[src/rtl/apb_i2c_fifo_bridge_if.sv]
// apb_i2c_fifo_bridge_if: APB bus bundle for the bridge; PSLVERR exists only with `APB_I2C_PSLVERR_EN
interface apb_i2c_fifo_bridge_if #(parameter int DATA_WIDTH = 8);
  logic PSELx;
  logic PENABLE;
  logic PWRITE;
  logic [2:0] PADDR;
  logic [DATA_WIDTH-1:0] PWDATA;
  logic [DATA_WIDTH-1:0] PRDATA;
  logic PREADY;
`ifdef APB_I2C_PSLVERR_EN
  logic PSLVERR;
  modport slave (input PSELx, PENABLE, PWRITE, PADDR, PWDATA, output PRDATA, PREADY, PSLVERR);
  modport master (output PSELx, PENABLE, PWRITE, PADDR, PWDATA, input PRDATA, PREADY, PSLVERR);
`else
  modport slave (input PSELx, PENABLE, PWRITE, PADDR, PWDATA, output PRDATA, PREADY);
  modport master (output PSELx, PENABLE, PWRITE, PADDR, PWDATA, input PRDATA, PREADY);
`endif
endinterface

[src/rtl/apb_i2c_fifo_bridge.sv]
// apb_i2c_fifo_bridge: APB slave with TX/RX FIFOs, level/status regs, RX watermark irq; `APB_I2C_PSLVERR_EN adds PSLVERR
module apb_i2c_fifo_bridge #(
  parameter int DATA_WIDTH = 8,
  parameter int ADDR_WIDTH = 3
) (
  input  logic                  PCLK,
  input  logic                  PRESETn,
  apb_i2c_fifo_bridge_if.slave  apb,
  output logic [DATA_WIDTH-1:0] tx_data,
  output logic                  tx_valid,
  input  logic                  tx_ready,
  input  logic [DATA_WIDTH-1:0] rx_data,
  input  logic                  rx_valid,
  output logic                  irq
);
  localparam int DEPTH = 1 << ADDR_WIDTH;
  typedef logic [ADDR_WIDTH:0] ptr_t;
  logic [DATA_WIDTH-1:0] tx_mem [DEPTH];
  logic [DATA_WIDTH-1:0] rx_mem [DEPTH];
  ptr_t tx_wptr, tx_rptr, rx_wptr, rx_rptr, tx_level, rx_level, rx_wm;
  logic tx_full, tx_empty, rx_full, rx_empty;
  logic tx_ovf, rx_unf, rx_ovf, irq_en;
  logic fire, data_wr, data_rd, status_wr, ctrl_wr, wm_wr, tx_flush, rx_flush;
  logic tx_push, tx_pop, rx_push, rx_pop, tx_ovf_set, rx_unf_set, rx_ovf_set;
  logic [DATA_WIDTH-1:0] rd_mux;
  assign fire = apb.PSELx && apb.PENABLE;
  assign data_wr = fire && apb.PWRITE && apb.PADDR == 3'd0;
  assign data_rd = fire && !apb.PWRITE && apb.PADDR == 3'd0;
  assign status_wr = fire && apb.PWRITE && apb.PADDR == 3'd1;
  assign ctrl_wr = fire && apb.PWRITE && apb.PADDR == 3'd4;
  assign wm_wr = fire && apb.PWRITE && apb.PADDR == 3'd5;
  assign tx_flush = ctrl_wr && apb.PWDATA[0];
  assign rx_flush = ctrl_wr && apb.PWDATA[1];
  assign tx_level = tx_wptr - tx_rptr;
  assign rx_level = rx_wptr - rx_rptr;
  assign tx_empty = tx_wptr == tx_rptr;
  assign rx_empty = rx_wptr == rx_rptr;
  assign tx_full = tx_wptr[ADDR_WIDTH] != tx_rptr[ADDR_WIDTH] && tx_wptr[ADDR_WIDTH-1:0] == tx_rptr[ADDR_WIDTH-1:0];
  assign rx_full = rx_wptr[ADDR_WIDTH] != rx_rptr[ADDR_WIDTH] && rx_wptr[ADDR_WIDTH-1:0] == rx_rptr[ADDR_WIDTH-1:0];
  // Full/empty gating uses pre-edge state, so a same-cycle pop never rescues a push into a full FIFO
  assign tx_push = data_wr && !tx_full;
  assign tx_pop = tx_valid && tx_ready;
  assign rx_push = rx_valid && !rx_full;
  assign rx_pop = data_rd && !rx_empty;
  assign tx_ovf_set = data_wr && tx_full;
  assign rx_unf_set = data_rd && rx_empty;
  assign rx_ovf_set = rx_valid && rx_full;
  assign tx_valid = !tx_empty;
  assign tx_data = tx_mem[tx_rptr[ADDR_WIDTH-1:0]];
  always_comb begin
    case (apb.PADDR)
      3'd0: rd_mux = rx_empty ? '0 : rx_mem[rx_rptr[ADDR_WIDTH-1:0]];
      3'd1: rd_mux = DATA_WIDTH'({rx_ovf, rx_unf, tx_ovf, rx_empty, rx_full, tx_empty, tx_full});
      3'd2: rd_mux = DATA_WIDTH'(tx_level);
      3'd3: rd_mux = DATA_WIDTH'(rx_level);
      3'd4: rd_mux = DATA_WIDTH'({irq_en, 2'b00});
      3'd5: rd_mux = DATA_WIDTH'(rx_wm);
      default: rd_mux = '0;
    endcase
  end
  assign apb.PRDATA = (apb.PSELx && !apb.PWRITE) ? rd_mux : '0;
  assign apb.PREADY = 1'b1;
`ifdef APB_I2C_PSLVERR_EN
  assign apb.PSLVERR = tx_ovf_set || rx_unf_set;
`endif
  // Storage has no reset: only pointers define contents
  always_ff @(posedge PCLK) begin
    if (tx_push) tx_mem[tx_wptr[ADDR_WIDTH-1:0]] <= apb.PWDATA;
    if (rx_push) rx_mem[rx_wptr[ADDR_WIDTH-1:0]] <= rx_data;
  end
  always_ff @(posedge PCLK) begin
    if (!PRESETn) begin
      tx_wptr <= '0;
      tx_rptr <= '0;
      rx_wptr <= '0;
      rx_rptr <= '0;
      tx_ovf <= 1'b0;
      rx_unf <= 1'b0;
      rx_ovf <= 1'b0;
      irq_en <= 1'b0;
      rx_wm <= ptr_t'(1);
      irq <= 1'b0;
    end else begin
      tx_wptr <= tx_flush ? '0 : tx_wptr + ptr_t'(tx_push);
      tx_rptr <= tx_flush ? '0 : tx_rptr + ptr_t'(tx_pop);
      rx_wptr <= rx_flush ? '0 : rx_wptr + ptr_t'(rx_push);
      rx_rptr <= rx_flush ? '0 : rx_rptr + ptr_t'(rx_pop);
      tx_ovf <= tx_ovf_set || (tx_ovf && !(status_wr && apb.PWDATA[4]));
      rx_unf <= rx_unf_set || (rx_unf && !(status_wr && apb.PWDATA[5]));
      rx_ovf <= rx_ovf_set || (rx_ovf && !(status_wr && apb.PWDATA[6]));
      irq_en <= ctrl_wr ? apb.PWDATA[2] : irq_en;
      rx_wm <= wm_wr ? apb.PWDATA[ADDR_WIDTH:0] : rx_wm;
      irq <= irq_en && ((rx_wm != '0 && rx_level >= rx_wm) || tx_ovf || rx_unf || rx_ovf);
    end
  end
endmodule

[src/flat_wrapper.sv]
// flat-port wrapper written by rule: the top's interface ports become plain ports
module apb_i2c_fifo_bridge_flat 
#(
  parameter int DATA_WIDTH = 8,
  parameter int ADDR_WIDTH = 3
)
  (PCLK, PRESETn, tx_data, tx_valid, tx_ready, rx_data, rx_valid, irq, apb_PSELx, apb_PENABLE, apb_PWRITE, apb_PADDR, apb_PWDATA, apb_PRDATA, apb_PREADY);
  apb_i2c_fifo_bridge_if #(.DATA_WIDTH(DATA_WIDTH)) apb_i ();
  input  logic PCLK;
  input  logic PRESETn;
  output logic [DATA_WIDTH-1:0] tx_data;
  output logic tx_valid;
  input  logic tx_ready;
  input  logic [DATA_WIDTH-1:0] rx_data;
  input  logic rx_valid;
  output logic irq;
  input wire logic [$bits(apb_i.PSELx)-1:0] apb_PSELx;
  input wire logic [$bits(apb_i.PENABLE)-1:0] apb_PENABLE;
  input wire logic [$bits(apb_i.PWRITE)-1:0] apb_PWRITE;
  input wire logic [$bits(apb_i.PADDR)-1:0] apb_PADDR;
  input wire logic [$bits(apb_i.PWDATA)-1:0] apb_PWDATA;
  output wire logic [$bits(apb_i.PRDATA)-1:0] apb_PRDATA;
  output wire logic [$bits(apb_i.PREADY)-1:0] apb_PREADY;
  assign apb_i.PSELx = apb_PSELx;
  assign apb_i.PENABLE = apb_PENABLE;
  assign apb_i.PWRITE = apb_PWRITE;
  assign apb_i.PADDR = apb_PADDR;
  assign apb_i.PWDATA = apb_PWDATA;
  assign apb_PRDATA = apb_i.PRDATA;
  assign apb_PREADY = apb_i.PREADY;
  apb_i2c_fifo_bridge #(.DATA_WIDTH(DATA_WIDTH), .ADDR_WIDTH(ADDR_WIDTH)) u_core (.PCLK(PCLK), .PRESETn(PRESETn), .apb(apb_i), .tx_data(tx_data), .tx_valid(tx_valid), .tx_ready(tx_ready), .rx_data(rx_data), .rx_valid(rx_valid), .irq(irq));
endmodule
[config.mk]
export PLATFORM = ihp-sg13g2
export DESIGN_NAME = apb_i2c_fifo_bridge_flat
export DESIGN_NICKNAME = d
export VERILOG_FILES = /design/src/rtl/apb_i2c_fifo_bridge_if.sv /design/src/rtl/apb_i2c_fifo_bridge.sv /design/src/flat_wrapper.sv
export SDC_FILE = /design/constraint.sdc
export NUM_CORES = 1
export LEC_CHECK = 0
export ABC_AREA = 1
export BUFFER_PORTS_ARGS = -buffer_cell sg13g2_buf_2
export CAP_MARGIN = 20
export CORE_MARGIN = 35
export CORE_UTILIZATION = 60
export CTS_CLUSTER_DIAMETER = 30
export CTS_CLUSTER_SIZE = 4
export DETAILED_ROUTE_END_ITERATION = 10
export GPL_ROUTABILITY_DRIVEN = 0
export GPL_TIMING_DRIVEN = 0
export PLACE_DENSITY_LB_ADDON = 0.15
export SLEW_MARGIN = 20
export SYNTH_ARGS = -nofsm -noshare
export SYNTH_HDL_FRONTEND = slang
export SYNTH_SLANG_ARGS = --single-unit
[constraint.sdc]
create_clock -name PCLK -period 2.7 [get_ports PCLK]
set_input_delay 0.27 -clock PCLK [delete_from_list [all_inputs] [get_ports PCLK]]
set_output_delay 0.27 -clock PCLK [all_outputs]
set_load 0.03 [all_outputs]
==> results.md <==
* Status: finished, violations left
* Failing checks: max-fanout violations
* Fin nets at 1254
* Final period util at 93.5%
* Buffer and inverter count on the worst path at 8
* Tot GR Track Use at under 10%
* Crit-path max cell delay at 0.19 ns
* Synthesized cell area at 0.0142 mm²
* Post-DR vias/cell at 5.78
* DRC viols at 0
* Wirelength per Cell at roughly 24 µm
* Yosys cell types at 30
* Vias in the first global route at around 7000
* Top cell type's share of synthesized area at 52.7%
* Final hold viol count at 0
* Die Wd at 224 µm
* CP max stage cell: buf_1
* Top delay family on crit path: buffers and inverters
* Layout cell share with drive strength beyond 1 at 11.9%
* Ys flop type: dfrbpq_1
* CP Cell Sequence: buf_8 -> buf_1 -> inv_1 -> buf_1 -> buf_1 -> buf_1 -> buf_1 -> a21oi_1 -> o21ai_1 -> a21oi_1 -> o21ai_1 -> a21oi_1 -> buf_2
* Worst endpoint required time at about 2.4 ns
* Cts bufs inserted at 49
* WL final at 30200 µm
* Tap cells at 0
* CORE AREA at around 0.023 mm²
* Syn_area_per_cell at about 15 µm²
* Initial Util at between 60% and 70%
* Number of synthesis warnings at 1
* Power per Cell Area at ~360 mW/mm²
* Post-synthesis cell count at 940
* Largest cells by area after synthesis: dfrbpq_1 53%, o21ai_1 13%, nand2_1 8.3%
* N_diodes at 0
* Tmin final at 2.53 ns
* Max-fanout violation count at 1
* Register clock-pin slew on the reported worst setup and hold paths at 0.03 ns
* R2R Setup Slk at 0.59 ns
* Pin count of the biggest net entering global routing at 17
* Root Buffer: buf_8
* Row cnt at 39
* Synth Register Bits at around 150
* Max Root-Sink Buffers at 3
* DRT iter0 DRCs at 387
* Slew headroom at 84.8%
* Final setup fails at 0
* Tightest Hold Check Type: in -> reg
* Final Core Density at 77.6%
* Initial antenna violation count at 0
* Clk Latency, worst-skew pair at 0.37 ns
* Unrepaired setup endpoints after global routing: no
* CP dominant cell by count: buf_1
* Post-CTS Hold Buffers at 0
* Post-DP HPWL at 22500 µm
* Overflow after GRT at 0
* DRT antenna net count at 0
* Leakage at 429 nW
* Buffers added on ports at 41
* CTS tree: done
* CTS sink cnt at 153
* Die height at 224 µm
* CP Capture Type: primary output
* Via count at 7128
* Synth-to-layout area growth at 23.5%
* WP data arrival at 2.26 ns
* Max-slew violations at 0
* Startpoint types: register
* Worst Skew at 0.00439 ns
* Post-synthesis sequential area ratio at 52.7%
* Max-cap violations at 0
* Peak supply drop at 0.00742 V
* Maximum fanout along the worst path at 8
* I/O Pins at 45
* Most area-hungry cell type in the Yosys netlist: dfrbpq_1
* Worst-margin pin slew at 0.382 ns
* Max Fclk at 396 MHz
* Die ar. at between 0.05 and 0.06 mm²
* DR pass1 iterations at 5
* Overall Power at 6.24 mW
* H-tree levels at 5
* Setup_tns at 0 ns
* First-pass GRT wire length at between 40000 and 50000 µm
* Critical path class: reg -> out
==> path summary, 6_finish.rpt <==
path                       start                   to  cells after the start
max reg2reg    u_core.rx_rptr[0]    u_core.rx_wptr[3]                     13
min reg2reg  u_core.rx_mem[2][3]  u_core.rx_mem[2][3]                      2
max            u_core.rx_rptr[0]        apb_PRDATA[0]                     13
min                apb_PWDATA[6]  u_core.tx_mem[3][6]                      3
==> cells by family after synthesis <==
| logic type | Yosys count | share of synthesized area, % |
|---|---|---|
| AOI/OAI and AO/OA | 286 | 18.3 |
| DFF | 153 | 52.7 |
| buffers and inverters | 143 | 7.34 |
| and+or+nand+nor | 339 | 19.5 |
| muxes | 8 | 1.02 |
| other | 1 | 0.0510 |
| xor gates and xnor gates | 10 | 1.02 |
==> repair_timing <==
action / 4_1_cts / 5_1_grt
endpoints found under the setup margin: 0 / 1
setup buffers: 0 / 0
gates resized for setup: 0 / 1
==> where the power goes <==
part           internal, mW  total, mW  switching (mW)
Combinational         0.137      0.365           0.228
Clock                  1.76       2.54           0.781
Sequential             3.28       3.33          0.0544
==> area by class of cell <==
class                   count  area, µm²
clock buffers              49       1500
inverters                  91        499
clock inverters             7       38.1
plain buffers              52        544
repair buffers             84        686
tie cells                 154       1120
multi-input cells         643       5680
fillers                   990       5080
flip-flops and latches    153       7500
==> synthesized netlist by cell type, types with 2 or more instances <==
master / number
nand4_1: 4
nor2_1: 54
nand2_2: 15
buf_2: 17
inv_2: 2
a21oi_1: 78
o21ai_1: 204
buf_1: 23
a21o_1: 2
xnor2_1: 7
nor3_2: 7
nand2b_1: 32
buf_8: 2
mux2_1: 8
nand3_1: 34
xor2_1: 3
inv_1: 89
buf_4: 9
nor3_1: 19
nand2_1: 163
nor2b_1: 3
nor2_2: 3
nor4_1: 3
dfrbpq_1: 153
==> metrics by stage <==
step           cell area (µm²)  cells  setup slack, ns  hold WS [ns]
6_report                 17600   1233            0.175        0.0681
5_1_grt                  17600   1233           0.0333        0.0385
4_1_cts                  17600   1233            0.133        0.0415
3_5_place_dp             16000   1177            0.582         0.279
3_3_place_gp             15700   1134            0.960         0.275
2_1_floorplan            15300   1093             1.30         0.260
==> cells in the final DEF (no fill, tap or decap), drive strengths merged <==
| cell type | n |
|---|---|
| o21ai | 204 |
| buf | 185 |
| nand2 | 178 |
| tiehi | 154 |
| dfrbpq | 153 |
| inv | 98 |
| a21oi | 78 |
| nor2 | 57 |
| nand3 | 34 |
| nand2b | 32 |
| nor3 | 26 |
| mux2 | 8 |
| xnor2 | 7 |
| nand4 | 4 |
| xor2 | 3 |
| nor2b | 3 |
| nor4 | 3 |
| a21o | 2 |
| a22oi | 1 |
| or2 | 1 |
| a221oi | 1 |
| and2 | 1 |
==> metal layers <==
metal | track usage (%) | wire, µm | vias up
Metal5 | 0 | 25 | -
Metal4 | 0.0506 | 1080 | 2
Metal3 | 13.8 | 14500 | 223
Metal2 | 18.0 | 14600 | 3238
Metal1 | - | - | 3665
==> worst reg2reg max path, stage by stage (launching register included) <==
cell      delay [ns]
dfrbpq_1        0.19
buf_8           0.08
buf_1           0.20
xor2_1          0.25
nor3_2          0.12
nand2_1         0.06
nand2_2         0.10
nor4_1          0.16
buf_2           0.15
buf_1           0.20
buf_2           0.15
buf_1           0.21
nor2_1          0.07
nor2_1          0.06
==> state kept, by name (all words and copies together) (netlist names), 4 cells and up <==
signal and cells:
u_core.rx_mem 64, u_core.tx_mem 64, u_core.rx_rptr 4, u_core.rx_wm 4
u_core.rx_wptr 4, u_core.tx_rptr 4, u_core.tx_wptr 4
(Power assumes the default switching activity.)
